This run uses the IHP SG13G2 PDK with a modified .lib file. The gates' delay, capacitance and power values were changed, so the results differ from those of the original IHP SG13G2. The other PDK files (.lef, .gds, wire RC) are unchanged.

--- src/rtl/rf_wb_arbiter_pkg.sv ---
// Shared types and constants for the register-file writeback arbiter.
// Imported by rf_wb_arbiter and wb_starve_ctr.
package rf_wb_arbiter_pkg;

    localparam int unsigned REG_COUNT    = 8;
    localparam int unsigned REG_ADDR_W   = 3;
    localparam int unsigned REG_DATA_W   = 16;
    localparam int unsigned STARVE_CNT_W = 4;

    localparam logic WB_SRC_EXE = 1'b0;
    localparam logic WB_SRC_LD  = 1'b1;

    typedef logic [REG_ADDR_W-1:0]   reg_addr_t;
    typedef logic [REG_DATA_W-1:0]   reg_data_t;
    typedef logic [STARVE_CNT_W-1:0] starve_cnt_t;

    typedef struct packed {
        logic      wr;
        reg_addr_t addr;
        reg_data_t data;
    } wb_req_t;

    function automatic logic [REG_COUNT-1:0] addr_onehot(input reg_addr_t a);
        logic [REG_COUNT-1:0] oh;
        oh    = '0;
        oh[a] = 1'b1;
        return oh;
    endfunction

endpackage

--- src/rtl/wb_starve_ctr.sv ---
// Starvation counter for a two-requester shared port where ld is preferred.
// force_exe rises once exe has lost LIMIT consecutive conflicts.
module wb_starve_ctr
    import rf_wb_arbiter_pkg::*;
#(
    parameter int unsigned LIMIT = 3
) (
    input  logic        clk,
    input  logic        rstn,
    input  logic        both_req,
    input  logic        ld_win,
    input  logic        exe_req,
    output logic        force_exe,
    output starve_cnt_t count
);

    localparam starve_cnt_t LIMIT_C = STARVE_CNT_W'(LIMIT);

    starve_cnt_t cnt_q;
    starve_cnt_t cnt_d;

    // exe is granted whenever it requests and ld does not win
    always_comb begin
        cnt_d = cnt_q;
        if (!exe_req || !ld_win) begin
            cnt_d = '0;
        end else if (both_req && (cnt_q < LIMIT_C)) begin
            cnt_d = cnt_q + starve_cnt_t'(1);
        end
    end

    always_ff @(posedge clk) begin
        if (!rstn) begin
            cnt_q <= '0;
        end else begin
            cnt_q <= cnt_d;
        end
    end

    assign force_exe = (cnt_q == LIMIT_C);
    assign count     = cnt_q;

endmodule

--- src/rtl/rf_wb_arbiter.sv ---
// Arbitrates the register file write port between exe and ld writeback.
// Optional RF_WB_R0_DROP_EN: granted writes to r0 are acked but never issued.
module rf_wb_arbiter
    import rf_wb_arbiter_pkg::*;
#(
    parameter int unsigned STARVE_LIMIT = 3
) (
    input  logic                  clk,
    input  logic                  rstn,
    input  logic                  exe_req,
    input  logic [REG_ADDR_W-1:0] exe_addr,
    input  logic [REG_DATA_W-1:0] exe_data,
    output logic                  exe_gnt,
    input  logic                  ld_req,
    input  logic [REG_ADDR_W-1:0] ld_addr,
    input  logic [REG_DATA_W-1:0] ld_data,
    output logic                  ld_gnt,
    output logic                  rf_wr,
    output logic [REG_ADDR_W-1:0] rf_waddr,
    output logic [REG_DATA_W-1:0] rf_wdata,
    output logic [REG_COUNT-1:0]  pend
);

    logic        both_req;
    logic        force_exe;
    starve_cnt_t starve_cnt;
    logic        win_src;
    logic        any_gnt;
    logic        drop;
    wb_req_t     wb_q;
    wb_req_t     wb_d;

    assign both_req = exe_req & ld_req;

    wb_starve_ctr #(
        .LIMIT(STARVE_LIMIT)
    ) u_starve (
        .clk      (clk),
        .rstn     (rstn),
        .both_req (both_req),
        .ld_win   (ld_gnt),
        .exe_req  (exe_req),
        .force_exe(force_exe),
        .count    (starve_cnt)
    );

    assign ld_gnt  = rstn & ld_req & ~(exe_req & force_exe);
    assign exe_gnt = rstn & exe_req & ~(ld_req & ~force_exe);
    assign any_gnt = exe_gnt | ld_gnt;
    assign win_src = exe_gnt ? WB_SRC_EXE : WB_SRC_LD;

    always_comb begin
        wb_d    = wb_q;
        wb_d.wr = 1'b0;
        drop    = 1'b0;
        unique case (1'b1)
            any_gnt && (win_src == WB_SRC_EXE): begin
                wb_d.addr = exe_addr;
                wb_d.data = exe_data;
            end
            any_gnt && (win_src == WB_SRC_LD): begin
                wb_d.addr = ld_addr;
                wb_d.data = ld_data;
            end
            default: ;
        endcase
`ifdef RF_WB_R0_DROP_EN
        drop = any_gnt && (wb_d.addr == '0);
`endif
        // a dropped r0 write leaves the output address/data untouched
        if (drop) begin
            wb_d = wb_q;
            wb_d.wr = 1'b0;
        end else begin
            wb_d.wr = any_gnt;
        end
    end

    always_ff @(posedge clk) begin
        if (!rstn) begin
            wb_q <= '0;
        end else begin
            wb_q <= wb_d;
        end
    end

    assign rf_wr    = wb_q.wr;
    assign rf_waddr = wb_q.addr;
    assign rf_wdata = wb_q.data;
    assign pend     = wb_q.wr ? addr_onehot(wb_q.addr) : '0;

    logic unused_cnt;
    assign unused_cnt = ^starve_cnt;

endmodule

--- config.mk ---
export PLATFORM = ihp-sg13g2
export DESIGN_NAME = rf_wb_arbiter
export DESIGN_NICKNAME = d
export VERILOG_FILES = /design/src/rtl/rf_wb_arbiter_pkg.sv /design/src/rtl/wb_starve_ctr.sv /design/src/rtl/rf_wb_arbiter.sv
export SDC_FILE = /design/constraint.sdc
export NUM_CORES = 1
export LEC_CHECK = 0
export ABC_AREA = 1
export BUFFER_PORTS_ARGS = -buffer_cell sg13g2_buf_4
export CORE_UTILIZATION = 50
export DETAILED_ROUTE_END_ITERATION = 7
export LIB_FILES = /design/modified/sg13g2_stdcell_typ_1p20V_25C.lib
export PLACE_DENSITY = 0.81
export SLEW_MARGIN = 25
export SYNTH_ARGS = -nofsm -noshare
export SYNTH_HDL_FRONTEND = slang
export SYNTH_HIERARCHICAL = 1
export SYNTH_SLANG_ARGS = --single-unit
--- constraint.sdc ---
create_clock -name clk -period 0.9 [get_ports clk]
set_input_delay 0.045 -clock clk [delete_from_list [all_inputs] [get_ports clk]]
set_output_delay 0.045 -clock clk [all_outputs]
set_load 0.05 [all_outputs]
--- ihp-sg13g2_excerpts/config.mk ---
# From ihp-sg13g2/config.mk (excerpt)
# The design's config.mk overrides what is set with ?=.
export DONT_USE_CELLS += \
sg13g2_lgcp_1 \
sg13g2_sighold \
sg13g2_slgcp_1 \
sg13g2_dfrbp_2
export IO_PLACER_V ?= Metal2
export IO_PLACER_H ?= Metal3
export MIN_ROUTING_LAYER    ?= Metal2
export MAX_ROUTING_LAYER    ?= Metal5
--- ihp-sg13g2_excerpts/tech.lef ---
# From ihp-sg13g2/lef/sg13g2_tech.lef (excerpt)
LAYER Metal1
  TYPE ROUTING ;
  DIRECTION HORIZONTAL ;
  PITCH 0.42 ;
  WIDTH 0.16 ;
END Metal1
LAYER Metal2
  TYPE ROUTING ;
  DIRECTION VERTICAL ;
  PITCH 0.48 ;
  WIDTH 0.20 ;
END Metal2
LAYER Metal3
  TYPE ROUTING ;
  DIRECTION HORIZONTAL ;
  PITCH 0.42 ;
  WIDTH 0.20 ;
END Metal3
LAYER Metal4
  TYPE ROUTING ;
  DIRECTION VERTICAL ;
  PITCH 0.48 ;
  WIDTH 0.20 ;
END Metal4
LAYER Metal5
  TYPE ROUTING ;
  DIRECTION HORIZONTAL ;
  PITCH 0.42 ;
  WIDTH 0.20 ;
END Metal5
# From ihp-sg13g2/lef/sg13g2_stdcell.lef (excerpt)
SITE CoreSite
  CLASS CORE ;
  SIZE 0.48 BY 3.78 ;
END CoreSite
--- ihp-sg13g2_excerpts/setRC.tcl ---
# From ihp-sg13g2/setRC.tcl (excerpt)
# kohm/um and pF/um, for estimates until the routed wires are extracted.
set_layer_rc -layer Metal2 -resistance 2.53519E-03 -capacitance 1.69121E-04
set_layer_rc -layer Metal3 -resistance 1.54329E-03 -capacitance 1.82832E-04
set_layer_rc -layer Metal4 -resistance 6.31424E-04 -capacitance 1.66454E-04
set_layer_rc -layer Metal5 -resistance 6.84051E-04 -capacitance 8.57431E-05
set_wire_rc -signal -resistance 2.07259E-03 -capacitance 1.73072E-04
set_wire_rc -clock -resistance 2.48603E-03 -capacitance 1.44812E-04
--- ihp-sg13g2_excerpts/modified/cells.lib ---
/* modified .lib (not the original values) */
/* Excerpt of the modified library that the flow read. Cells: for some kinds of gate, the type with
   the most instances after synthesis of run 1. It also covers part of the worst setup path after
   layout of run 1. Some of that path's arcs have their delay table, with only the index points near
   the path's slews and loads. Further tables are examples, with their first few index points only.
   Other cells, attributes and tables are omitted. */
/* /design/modified/sg13g2_stdcell_typ_1p20V_25C.lib (modified) */
library (sg13g2_stdcell_typ_1p20V_25C) {
  delay_model : table_lookup;
  capacitive_load_unit (1,pf);
  leakage_power_unit : "1pW";
  time_unit : "1ns";
  voltage_unit : "1V";
  input_threshold_pct_fall : 50;
  input_threshold_pct_rise : 50;
  nom_voltage : 1.2;
  output_threshold_pct_fall : 50;
  output_threshold_pct_rise : 50;
  slew_lower_threshold_pct_fall : 20;
  slew_lower_threshold_pct_rise : 20;
  slew_upper_threshold_pct_fall : 80;
  slew_upper_threshold_pct_rise : 80;
  power_lut_template (POWER_7x7ds1) {
    variable_1 : input_transition_time;
    variable_2 : total_output_net_capacitance;
  }
  lu_table_template (TIMING_DELAY_7x7ds1) {
    variable_1 : input_net_transition;
    variable_2 : total_output_net_capacitance;
  }
  power_lut_template (passive_POWER_7x1ds1) {
    variable_1 : input_transition_time;
  }
  cell (sg13g2_a21oi_1) {
    area : 9.072;
    cell_leakage_power : 202.624;
    pin (Y) {
      direction : "output";
      function : "!((A1*A2)+B1)";
      max_capacitance : 0.3;
      timing () {
        related_pin : "A1";
        timing_sense : negative_unate;
        timing_type : combinational;
        cell_rise (TIMING_DELAY_7x7ds1) {
          index_1 ("0.0186, 0.0966");
          index_2 ("0.001, 0.0234, 0.039");
          values ( \
            "0.0431574, 0.164407, 0.247237", \
            "0.066836, 0.194269, 0.277489" \
          );
        }
      }
    }
    pin (A1) {
      direction : "input";
      capacitance : 0.00262211;
      rise_capacitance : 0.00259775;
      fall_capacitance : 0.00264647;
    }
    pin (A2) {
      direction : "input";
      capacitance : 0.00265306;
      rise_capacitance : 0.00269336;
      fall_capacitance : 0.00261275;
    }
    pin (B1) {
      direction : "input";
      capacitance : 0.00250411;
      rise_capacitance : 0.00256546;
      fall_capacitance : 0.00244278;
    }
  }
  cell (sg13g2_buf_1) {
    area : 7.2576;
    pin (X) {
      direction : "output";
      function : "A";
      max_capacitance : 0.3;
      timing () {
        related_pin : "A";
        timing_sense : positive_unate;
        timing_type : combinational;
        cell_fall (TIMING_DELAY_7x7ds1) {
          index_1 ("0.0186, 0.0966");
          index_2 ("0.001, 0.0234, 0.039");
          values ( \
            "0.0337269, 0.0690502, 0.0913754", \
            "0.054708, 0.090967, 0.113334" \
          );
        }
      }
    }
    pin (A) {
      direction : "input";
      capacitance : 0.00242183;
      rise_capacitance : 0.00245322;
      fall_capacitance : 0.00239043;
    }
  }
  cell (sg13g2_buf_2) {
    area : 9.072;
    cell_leakage_power : 339.489;
    pin (X) {
      direction : "output";
      function : "A";
      max_capacitance : 0.6;
    }
    pin (A) {
      direction : "input";
      capacitance : 0.00280261;
      rise_capacitance : 0.00284941;
      fall_capacitance : 0.00275581;
    }
  }
  cell (sg13g2_dfrbpq_1) {
    area : 48.9888;
    cell_leakage_power : 781.089;
    pin (Q) {
      direction : "output";
      function : "IQ";
      max_capacitance : 0.3;
      timing () {
        related_pin : "CLK";
        timing_sense : non_unate;
        timing_type : rising_edge;
        cell_rise (TIMING_DELAY_7x7ds1) {
          index_1 ("0.0186, 0.0966, 0.174");
          index_2 ("0.001, 0.0234");
          values ( \
            "0.0984766, 0.13958", \
            "0.122146, 0.163612", \
            "0.138318, 0.179707" \
          );
        }
      }
    }
    pin (CLK) {
      direction : "input";
      capacitance : 0.00213265;
      rise_capacitance : 0.0022864;
      fall_capacitance : 0.00195328;
      internal_power () {
        rise_power (passive_POWER_7x1ds1) {
          index_1 ("0.0186, 0.0966, 0.174");
          values ( \
            "0.0124829, 0.0120464, 0.0120762" \
          );
        }
      }
    }
    pin (D) {
      direction : "input";
      capacitance : 0.00109311;
      rise_capacitance : 0.00108534;
      fall_capacitance : 0.00110088;
    }
    pin (RESET_B) {
      direction : "input";
      capacitance : 0.00391673;
      rise_capacitance : 0.00392437;
      fall_capacitance : 0.00391035;
    }
    ff (IQ,IQN) {
      clear : "RESET_B'";
      clocked_on : "CLK";
      next_state : "D";
    }
  }
  cell (sg13g2_inv_1) {
    area : 5.4432;
    cell_leakage_power : 95.7649;
    pin (Y) {
      direction : "output";
      function : "!(A)";
      max_capacitance : 0.3;
      timing () {
        related_pin : "A";
        timing_sense : negative_unate;
        timing_type : combinational;
        cell_fall (TIMING_DELAY_7x7ds1) {
          index_1 ("0.0186, 0.0966");
          index_2 ("0.001, 0.0234");
          values ( \
            "0.0218722, 0.079363", \
            "0.0436526, 0.129635" \
          );
        }
      }
      internal_power () {
        related_pin : "A";
        rise_power (POWER_7x7ds1) {
          index_1 ("0.0186, 0.0966");
          index_2 ("0.001, 0.0234");
          values ( \
            "0.00185241, 0.00238209", \
            "0.00185186, 0.00208724" \
          );
        }
      }
    }
    pin (A) {
      direction : "input";
      capacitance : 0.0025807;
      rise_capacitance : 0.00262728;
      fall_capacitance : 0.00253414;
    }
  }
  cell (sg13g2_nand2_1) {
    area : 7.2576;
    cell_leakage_power : 109.682;
    pin (Y) {
      direction : "output";
      function : "!(A*B)";
      max_capacitance : 0.3;
      internal_power () {
        related_pin : "B";
        rise_power (POWER_7x7ds1) {
          index_1 ("0.0186, 0.0966");
          index_2 ("0.001, 0.0234");
          values ( \
            "0.00251278, 0.00270283", \
            "0.00231626, 0.00252747" \
          );
        }
      }
    }
    pin (A) {
      direction : "input";
      capacitance : 0.00236646;
      rise_capacitance : 0.00240066;
      fall_capacitance : 0.00233226;
    }
    pin (B) {
      direction : "input";
      capacitance : 0.00244206;
      rise_capacitance : 0.00253874;
      fall_capacitance : 0.00234536;
    }
  }
  cell (sg13g2_nand3_1) {
    area : 9.072;
    pin (Y) {
      direction : "output";
      function : "!(A*B*C)";
      max_capacitance : 0.3;
      timing () {
        related_pin : "C";
        timing_sense : negative_unate;
        timing_type : combinational;
        cell_rise (TIMING_DELAY_7x7ds1) {
          index_1 ("0.0186, 0.0966");
          index_2 ("0.001, 0.0234, 0.039");
          values ( \
            "0.0241677, 0.0738385, 0.10737", \
            "0.0475503, 0.107486, 0.141715" \
          );
        }
      }
    }
    pin (A) {
      direction : "input";
      capacitance : 0.00236141;
      rise_capacitance : 0.00239091;
      fall_capacitance : 0.00233192;
    }
    pin (B) {
      direction : "input";
      capacitance : 0.00246778;
      rise_capacitance : 0.00255423;
      fall_capacitance : 0.00238134;
    }
    pin (C) {
      direction : "input";
      capacitance : 0.00244292;
      rise_capacitance : 0.00254221;
      fall_capacitance : 0.00234363;
    }
  }
  cell (sg13g2_nor3_1) {
    area : 9.072;
    cell_leakage_power : 157.84;
    pin (Y) {
      direction : "output";
      function : "!(A+B+C)";
      max_capacitance : 0.3;
    }
    pin (A) {
      direction : "input";
      capacitance : 0.0027701;
      rise_capacitance : 0.00273252;
      fall_capacitance : 0.00280767;
    }
    pin (B) {
      direction : "input";
      capacitance : 0.00278048;
      rise_capacitance : 0.00277164;
      fall_capacitance : 0.00278933;
    }
    pin (C) {
      direction : "input";
      capacitance : 0.00266686;
      rise_capacitance : 0.00273809;
      fall_capacitance : 0.00259563;
    }
  }
  cell (sg13g2_nor4_2) {
    area : 21.7728;
    pin (Y) {
      direction : "output";
      function : "!(A+B+C+D)";
      max_capacitance : 0.6;
      timing () {
        related_pin : "C";
        timing_sense : negative_unate;
        timing_type : combinational;
        cell_rise (TIMING_DELAY_7x7ds1) {
          index_1 ("0.0186, 0.0966");
          index_2 ("0.001, 0.0468, 0.078");
          values ( \
            "0.0951492, 0.381166, 0.572986", \
            "0.119772, 0.408334, 0.600734" \
          );
        }
      }
    }
    pin (A) {
      direction : "input";
      capacitance : 0.00529817;
      rise_capacitance : 0.00523696;
      fall_capacitance : 0.00535937;
    }
    pin (B) {
      direction : "input";
      capacitance : 0.00525979;
      rise_capacitance : 0.00524383;
      fall_capacitance : 0.00527574;
    }
    pin (C) {
      direction : "input";
      capacitance : 0.0052183;
      rise_capacitance : 0.00524414;
      fall_capacitance : 0.00519245;
    }
    pin (D) {
      direction : "input";
      capacitance : 0.00509125;
      rise_capacitance : 0.00526119;
      fall_capacitance : 0.00492132;
    }
  }
  cell (sg13g2_tiehi) {
    area : 7.2576;
    cell_leakage_power : 112.068;
    pin (L_HI) {
      direction : "output";
      function : "1";
    }
  }
}
(results with the modified .lib)
=== Cells and area after synthesis of run 1, for the excerpt's cell types ===
{| class="wikitable"
|+ Cells by type
! cell !! number !! total area (µm²)
|-
| nand2_1 || 64 || 464.5
|-
| inv_1 || 47 || 255.8
|-
| nand3_1 || 43 || 390.1
|-
| dfrbpq_1 || 24 || 1,175.7
|-
| nor3_1 || 8 || 72.6
|-
| buf_2 || 5 || 45.4
|-
| a21oi_1 || 2 || 18.1
|-
| buf_1 || 2 || 14.5
|-
| tiehi || 2 || 14.5
|-
| types not in the excerpt (10) || 34 || 455.4
|-
| all cells || 231 || 2,906.7
|}

=== Worst setup path after layout of run 1, arc by arc ===
Loads are pin plus wire capacitance. Wire resistance can move a delay away from a plain table lookup.

* Kind: flip-flop to flip-flop
* Clock arrival at the launching flip-flop: 0.1141 ns

{| class="wikitable"
|+ Arc by arc
! cell !! pins !! edges !! input wire delay (ns) !! input transition (ns) !! output load (pF) !! cell delay (ns) !! output arrival (ns)
|-
| dfrbpq_1 || CLK -> Q || rise -> rise || 0.0000 || 0.0238 || 0.0102 || 0.1169 || 0.2311
|-
| inv_1 || A -> Y || rise -> fall || 0.0000 || 0.0320 || 0.0103 || 0.0514 || 0.2826
|-
| nor4_2 || C -> Y || fall -> rise || 0.0001 || 0.0430 || 0.0070 || 0.1406 || 0.4233
|-
| nand2_1 || B -> Y || rise -> fall || 0.0000 || 0.1250 || 0.0098 || 0.0836 || 0.5070
|-
| buf_1 || A -> X || fall -> fall || 0.0001 || 0.0583 || 0.0186 || 0.0724 || 0.5795
|-
| buf_1 || A -> X || fall -> fall || 0.0001 || 0.0423 || 0.0312 || 0.0865 || 0.6661
|-
| nand3_1 || C -> Y || fall -> rise || 0.0006 || 0.0655 || 0.0031 || 0.0436 || 0.7103
|-
| nand3_1 || B -> Y || rise -> fall || 0.0000 || 0.0319 || 0.0049 || 0.0628 || 0.7731
|-
| nand2_1 || A -> Y || fall -> rise || 0.0001 || 0.0504 || 0.0030 || 0.0292 || 0.8024
|-
| inv_1 || A -> Y || rise -> fall || 0.0000 || 0.0221 || 0.0018 || 0.0248 || 0.8272
|}

* Data arrival time: 0.8273 ns
* Required time: 0.9451 ns
* Setup slack: 0.1179 ns

(results with the modified .lib)
==> run metrics, run 1 <==
outcome=completed; grt ovf=0; Worst IR Drop VDD=0.006450 V; WP data arrival=0.83 ns; Final period util=86.90%; die height=around 110 µm; DRC=0; cells after synthesis=about 230; Cell Rows=19; GRT Total Usage=~7.5%; part of the Yosys area used for sequential elements=between 40% and 50%; Yosys reg bits=24; YS warnings=4; postcts setup bufs=0; Synth cell types=19; 1st-iter DRT viols=77; Final Instance Area=between 4000 and 5000 µm²; critical path class=reg -> reg; critical path fanouts, max=8; RR Endpoint=rf_wdata[8]$_SDFFE_PN0P_; share of layout cells above drive strength 1=25.00%; WP depth=9; initial core utilization=53.36%; Critical Path Start Type=register; Num CTS Buffers=5; hold slack final=0.07489 ns; Placement Cell Area=4023 µm²; Slew @ Worst Pin=0.1451 ns; routed vias/inst=4.852; Layout area overhead=41.26%; # setup viols final=0; vias in the first global route=1,591; Horiz. Die Dim=about 110 µm; final net count=roughly 380; R2R cell count=9; port bufs=71; crit path to=rf_wdata[8]$_SDFFE_PN0P_; FMAX=1279 MHz; Filler cells=266; RSZ-0062 raised after global routing=false; PD cells=650.5 nW/µm²; Hold Crit Class=in -> reg; post-DP HPWL=5657 µm; Seq. cell area=between 1000 and 1500 µm²; worst path cell trace=inv_1, nor4_2, nand2_1, buf_1, buf_1, nand3_1, nand3_1, nand2_1, inv_1; setup tns final=0 ns; leakage power=around 200 nW; crit path time final=0.7821 ns; worst hold stages=3; clk sink count=24; synthesized cell area=2907 µm²; Clock Latency Late Sink=0.12 ns; beginning of the critical path=u_starve/count[0]$_SDFFE_PP0P_; Reg-to-Reg Start=u_starve/count[0]$_SDFFE_PP0P_; crit-path leading delay family=simple AND/OR/NAND/NOR gates; placer congestion estimate=about 0.49; Hold Vio Cnt, Final=0; max-fanout violation count=0; root buffer cell=buf_4; R2R setup slack=between 0.1 and 0.15 ns; first-pass GRT wire length=9979 µm; post-layout util=75.38%; ANT cells=0; IO Count=slightly above 70; Mapped Avg Cell Area=around 13 µm²; WP buf/inv=4; area occupied by multi-input gates=~1300 µm²; Critical Path End Type=register; via count=1,611; largest net degree at the start of global routing=9; Clock Pin Slew Worst Setup and Hold Paths=0.02 ns; final antenna-violating net count=0; Total Wirelength=6737 µm; H-tree lvl count=2; worst-case clock buffer depth=2; Core ar.=5447 µm²; WL per Instance=20.29 µm; die area=about 12,000 µm²; Worst Skew=0.002630 ns; initial antenna violation count=0; CP max stage delay=0.14 ns; Crit-path slowest cell=nor4_2; Max Cap Violations=0; Req. time, crit path=~0.95 ns; DRT Pass-1 Iters=6; max-slew violations=0; tapcell count=0; worst rel slew slack=between 90% and 100%; CTS tree=built
## worst min-delay path by stage
stage	slack, ns	to	start
floorplan	0.13	u_starve/count[1]$_SDFFE_PP0P_	exe_req
global placement	0.18	u_starve/count[1]$_SDFFE_PP0P_	exe_req
detailed placement	0.19	u_starve/count[1]$_SDFFE_PP0P_	exe_req
CTS	0.07	u_starve/count[1]$_SDFFE_PP0P_	exe_req
global route	0.07	u_starve/count[1]$_SDFFE_PP0P_	exe_req
finish	0.07	u_starve/count[1]$_SDFFE_PP0P_	exe_req
## worst register-to-register path: cells and delay by family (launching register included)
family | cells | stage delay, ns
flip-flops | 1 | 0.12
buffers and inverters | 4 | 0.23
AND/OR/NAND/NOR | 5 | 0.35
## cells by family after synthesis
logic type	after synthesis	share of synthesized area, %
buf+inv	62	15.98
compound gates	2	0.6242
other cells	2	0.4994
flops	24	40.45
simple gates	141	42.45
## cell type report
class | instances | share of cell area [%]
tie cells | 24 | 4.242
flip-flops and latches | 24 | 28.63
multi-input cells | 143 | 30.76
clock buffers | 5 | 1.768
repair buffers | 88 | 28.10
inverters | 48 | 6.496
## power breakdown
part / total, mW / internal (mW) / switching, mW
registers: 1.76 / 1.73 / 0.0294
logic: 0.566 / 0.240 / 0.325
clock network: 0.344 / 0.141 / 0.202
total: 2.67 / 2.11 / 0.557
## stage by stage
stage / instances / setup slack [ns] / total power, mW
finish: 332 / 0.1179 / 2.671
global route: 332 / 0.006356 / 2.770
CTS: 332 / 0.06177 / 2.681
detailed placement: 327 / 0.06713 / 2.340
global placement: 327 / 0.1114 / 2.329
floorplan: 253 / -0.01735 / 2.145
## state kept, by name, indices dropped and copies added, names as in the netlist
signal          cells
rf_wdata           16
u_starve/count      4
rf_waddr            3
rf_wr               1
## timing repair
| item | 4_1_cts | 5_1_grt |
|---|---|---|
| gates resized for setup | 0 | 1 |
| endpoints found under the hold margin | 0 | 0 |
| hold buffers | 0 | 0 |
| endpoints found under the setup margin | 0 | 17 |
## synth_stat cells
| library cell | instances | area share, % |
|---|---|---|
| nand2_1 | 64 | 16 |
| inv_1 | 47 | 8.8 |
| nand3_1 | 43 | 13 |
| dfrbpq_1 | 24 | 40 |
| nand3b_1 | 16 | 7.0 |
| nor3_1 | 8 | 2.5 |
| buf_2 | 5 | 1.6 |
| buf_8 | 4 | 3.2 |
| buf_4 | 3 | 1.5 |
| nand2_2 | 3 | 1.1 |
| a21oi_1 | 2 | 0.62 |
| buf_1 | 2 | 0.50 |
| nor2_2 | 2 | 0.75 |
| nor2b_1 | 2 | 0.62 |
| tiehi | 2 | 0.50 |
| inv_4 | 1 | 0.37 |
| nand2b_1 | 1 | 0.31 |
| nand4_1 | 1 | 0.37 |
| nor4_1 | 1 | 0.37 |
## placed cells by master, fill, tap and decap left out, drive strengths merged
cell	instances
nand4	1
nand3	43
nor2	2
nand2	67
nand3b	16
inv	48
buf	93
nand2b	1
nor4	1
dfrbpq	24
a21oi	2
nor2b	2
tiehi	24
nor3	8
## per-layer routing
metal	track usage, %	vias to the layer above	wire length (µm)
Metal4	0	0	149
Metal3	10.49	27	2620
Metal1	-	911	-
Metal5	0	-	0
Metal2	20.69	673	3968
(Power assumes the default switching activity.)
==> run 2: changes to the inputs <==
--- a/config.mk
+++ b/config.mk
@@ -5,12 +5,11 @@
 export SDC_FILE = /design/constraint.sdc
 export NUM_CORES = 1
 export LEC_CHECK = 0
-export ABC_AREA = 1
 export BUFFER_PORTS_ARGS = -buffer_cell sg13g2_buf_4
 export CORE_UTILIZATION = 50
 export DETAILED_ROUTE_END_ITERATION = 7
 export LIB_FILES = /design/modified/sg13g2_stdcell_typ_1p20V_25C.lib
-export PLACE_DENSITY = 0.81
+export PLACE_DENSITY = 0.82
 export SLEW_MARGIN = 25
 export SYNTH_ARGS = -nofsm -noshare
 export SYNTH_HDL_FRONTEND = slang
(results with the modified .lib)
==> run 2 against run 1 <==
Final cell count fell by 16%. Area after synthesis fell by 3.6%. Critical path depth fell by 3. Critical endpoint is now rf_wdata[5]$_SDFFE_PN0P_.
==> run metrics, run 2 <==
R2R setup slack=0.04 ns (was 0.12 ns); part of the Yosys area used for sequential elements=41.94% (was 40.45%); Crit-path slowest cell=and3_1 (was nor4_2); 1st-iter DRT viols=147 (was 77); initial core utilization=52.46% (was 53.36%); placer congestion estimate=0.5420 (was 0.4885); synthesized cell area=2803 µm² (was 2907 µm²); Internal=2.080 mW (was 2.114 mW); Psw=0.5343 mW (was 0.5569 mW); Yosys reg bits=24 (unchanged); worst path cell trace=nor2_2, and3_1, nand2_2, buf_1, a221oi_1, or3_1 (was inv_1, nor4_2, nand2_1, buf_1, buf_1, nand3_1, nand3_1, nand2_1, inv_1); Final Power=2.615 mW (was 2.671 mW); die height=109.9 µm (was 111.2 µm); H-tree lvl count=2 (unchanged); die area=12,070 µm² (was 12,380 µm²); first-pass GRT wire length=10,430 µm (was 9979 µm); most frequent cells in the layout=76 x buf_4, 39 x and3_1, 24 x dfrbpq_1, 24 x tiehi (was 76 x buf_4, 64 x nand2_1, 47 x inv_1, 43 x nand3_1); vias in the first global route=1,573 (was 1,591); switching share of power=20.43% (was 20.85%); sum of routed wire segments on Metal2=3887 µm (was 3968 µm); min-delay src=exe_req (unchanged); largest net degree at the start of global routing=9 (unchanged); worst hold stages=3 (unchanged); critical path fanouts, max=8 (unchanged); worst-case clock buffer depth=2 (unchanged); outcome=completed (unchanged); Critical Path Start Type=register (unchanged); Layout area overhead=45.37% (was 41.26%); RSZ-0062 raised after global routing=true (was false); final net count=324 (was 376); post-DP HPWL=5674 µm (was 5657 µm); DRC=0 (unchanged); Reg-to-Reg Start=u_starve/count[2]$_SDFFE_PP0P_ (was u_starve/count[0]$_SDFFE_PP0P_); Post-Place Cells=274 (was 327); worst rel slew slack=92.40% (was 94.21%); final antenna-violating net count=0 (unchanged); grt ovf=0 (unchanged); DRT Pass-1 Iters=4 (was 6); clock share of power=13.2% (was 12.9%); Slew @ Worst Pin=0.1906 ns (was 0.1451 ns); non-filler cells, final=280 (was 332); Yosys top cell area share=41.94% (was 40.45%); Final period util=95.77% (was 86.90%); crit path to=rf_wdata[5]$_SDFFE_PN0P_ (was rf_wdata[8]$_SDFFE_PN0P_); Req. time, crit path=0.94 ns (was 0.95 ns); crit path time final=0.8620 ns (was 0.7821 ns); port bufs=71 (unchanged); top cells by area, synth=dfrbpq_1 42%, and3_1 18%, a221oi_1 9.8% (was dfrbpq_1 40%, nand2_1 16%, nand3_1 13%); root buffer cell=buf_4 (unchanged); RR Endpoint=rf_wdata[5]$_SDFFE_PN0P_ (was rf_wdata[8]$_SDFFE_PN0P_); Worst Skew=0.005183 ns (was 0.002630 ns); routed vias/inst=5.761 (was 4.852); Metal3 wire len=2754 µm (was 2620 µm); crit-path leading delay family=simple AND/OR/NAND/NOR gates (unchanged); R2R cell count=6 (was 9); Post-synth top flop=dfrbpq_1 (unchanged); share of layout cells above drive strength 1=29.29% (was 25.00%); leakage power=195.9 nW (was 200.7 nW); max-slew violations=0 (unchanged); Hold Crit Class=in -> reg (unchanged); YS warnings=4 (unchanged); tapcell count=0 (unchanged); beginning of the critical path=u_starve/count[2]$_SDFFE_PP0P_ (was u_starve/count[0]$_SDFFE_PP0P_); IO Count=72 (unchanged); CP max stage delay=0.15 ns (was 0.14 ns); most common library cells after synthesis=39 x and3_1, 24 x dfrbpq_1, 22 x nand2_1 (was 64 x nand2_1, 47 x inv_1, 43 x nand3_1); WP depth=6 (was 9); combinational share of power=19.2% (was 21.2%); # setup viols final=0 (unchanged); max-fanout violation count=0 (unchanged); WP buf/inv=1 (was 4); Core ar.=5343 µm² (was 5447 µm²); Clock Pin Slew Worst Setup and Hold Paths=0.02 ns (about the same); count leader, synth=and3_1 (was nand2_1); Filler cells=256 (was 266); Critical Path End Type=register (unchanged); WL per Instance=24.19 µm (was 20.29 µm); Metal4 wire length=131 µm (was 149 µm); Cell Rows=19 (unchanged); Hold Vio Cnt, Final=0 (unchanged); sequential fraction of design power=67.5% (was 66.0%); Largest register FFs=16 (unchanged); commonest non-fill, non-tap cell in the layout=buf_4 (unchanged); critical path class=reg -> reg (unchanged); PD cells=641.7 nW/µm² (was 650.5 nW/µm²); Worst IR Drop VDD=0.004986 V (was 0.006450 V); Max Cap Violations=0 (unchanged); initial antenna violation count=0 (unchanged); cells after synthesis=176 (was 231); FMAX=1160 MHz (was 1279 MHz); Mapped Avg Cell Area=15.93 µm² (was 12.58 µm²); Total Wirelength=6774 µm (was 6737 µm); Clock Latency Late Sink=0.12 ns (about the same); GRT Total Usage=7.839% (was 7.467%); via count=1,613 (was 1,611); CTS tree=built (unchanged); clk sink count=24 (unchanged); ANT cells=0 (unchanged); Num CTS Buffers=5 (unchanged); area leader, netlist=dfrbpq_1 (unchanged); WP data arrival=0.91 ns (was 0.83 ns); Horiz. Die Dim=109.9 µm (was 111.2 µm); Synth cell types=21 (was 19)
[run 2: cell types whose count changed after synthesis, moves of 5 or more]
cell      change
or3_1        +19
nor2_1       +10
nand2_1      -42
and3_1       +39
nand3_1      -41
inv_1        -41
nand3b_1     -16
a221oi_1     +19
nor3_1        -5
buf_1        +10
[run 2: repair_timing]
action                     in CTS  in global routing
setup endpoints to repair       0                 14
hold buffers                    0                  0
setup buffers                   0                  1
gates resized for setup         0                  2
[run 2: cell type report]
class / instances / area [µm²] / share of cell area [%]
repair buffers: 95 / 1208 / 29.65
multi-input cells: 126 / 1412 / 34.64
flip-flops and latches: 24 / 1176 / 28.85
inverters: 6 / 32.66 / 0.8014
tie cells: 24 / 174.2 / 4.274
clock buffers: 5 / 72.58 / 1.781
[run 2: cells by family (layout without fill, tap and decap cells)]
family	count (synthesis)	in the layout	share of synthesized area, %
and+or+nand+nor	104	104	39.48
AOI/OAI and AO/OA	22	22	10.81
DFF	24	24	41.94
buffers and inverters	24	106	7.249
other	2	24	0.5178
[run 2: metal layers]
metal   part of all wire [%]  global-route usage [%]
Metal5                 0.015                       0
Metal4                   1.9                       0
Metal3                    41                   11.01
Metal2                    57                   21.82
[run 2: worst min-delay path by stage]
stage	end	slack [ns]
2_1_floorplan	u_starve/count[1]$_SDFFE_PP0P_	0.13
3_3_place_gp	u_starve/count[3]$_SDFFE_PP0P_	0.19
3_5_place_dp	u_starve/count[2]$_SDFFE_PP0P_	0.19
4_1_cts	u_starve/count[2]$_SDFFE_PP0P_	0.09
5_1_grt	u_starve/count[2]$_SDFFE_PP0P_	0.1
6_report	u_starve/count[2]$_SDFFE_PP0P_	0.09
[run 2: power by group through the flow]
stage          registers (mW)  logic (mW)  clock network [mW]
2_1_floorplan            1.89       0.184                   0
3_3_place_gp             1.77       0.493                   0
3_5_place_dp             1.78       0.500                   0
4_1_cts                  1.77       0.502               0.353
5_1_grt                  1.77       0.538               0.392
6_report                 1.77       0.503               0.346
[run 2: tightest hold or removal path, cell delays in order]
cell,delay [ns]
buf_4,0.04
nand3_1,0.05
nor2_1,0.04
[run 2: stage by stage]
stage               hold slack [ns]  worst slack, ns   TNS, ns  instance area [µm²]  utilization, %
floorplan                    0.1295          0.04130         0                 2965               -
global placement             0.1929          0.06032         0                 3992           74.70
detailed placement           0.1939          0.02780         0                 3992           74.70
CTS                         0.08758          0.01502         0                 4064           76.06
global route                0.09935         -0.01554  -0.05842                 4075           76.26
finish                      0.09135          0.03805         0                 4075           76.26
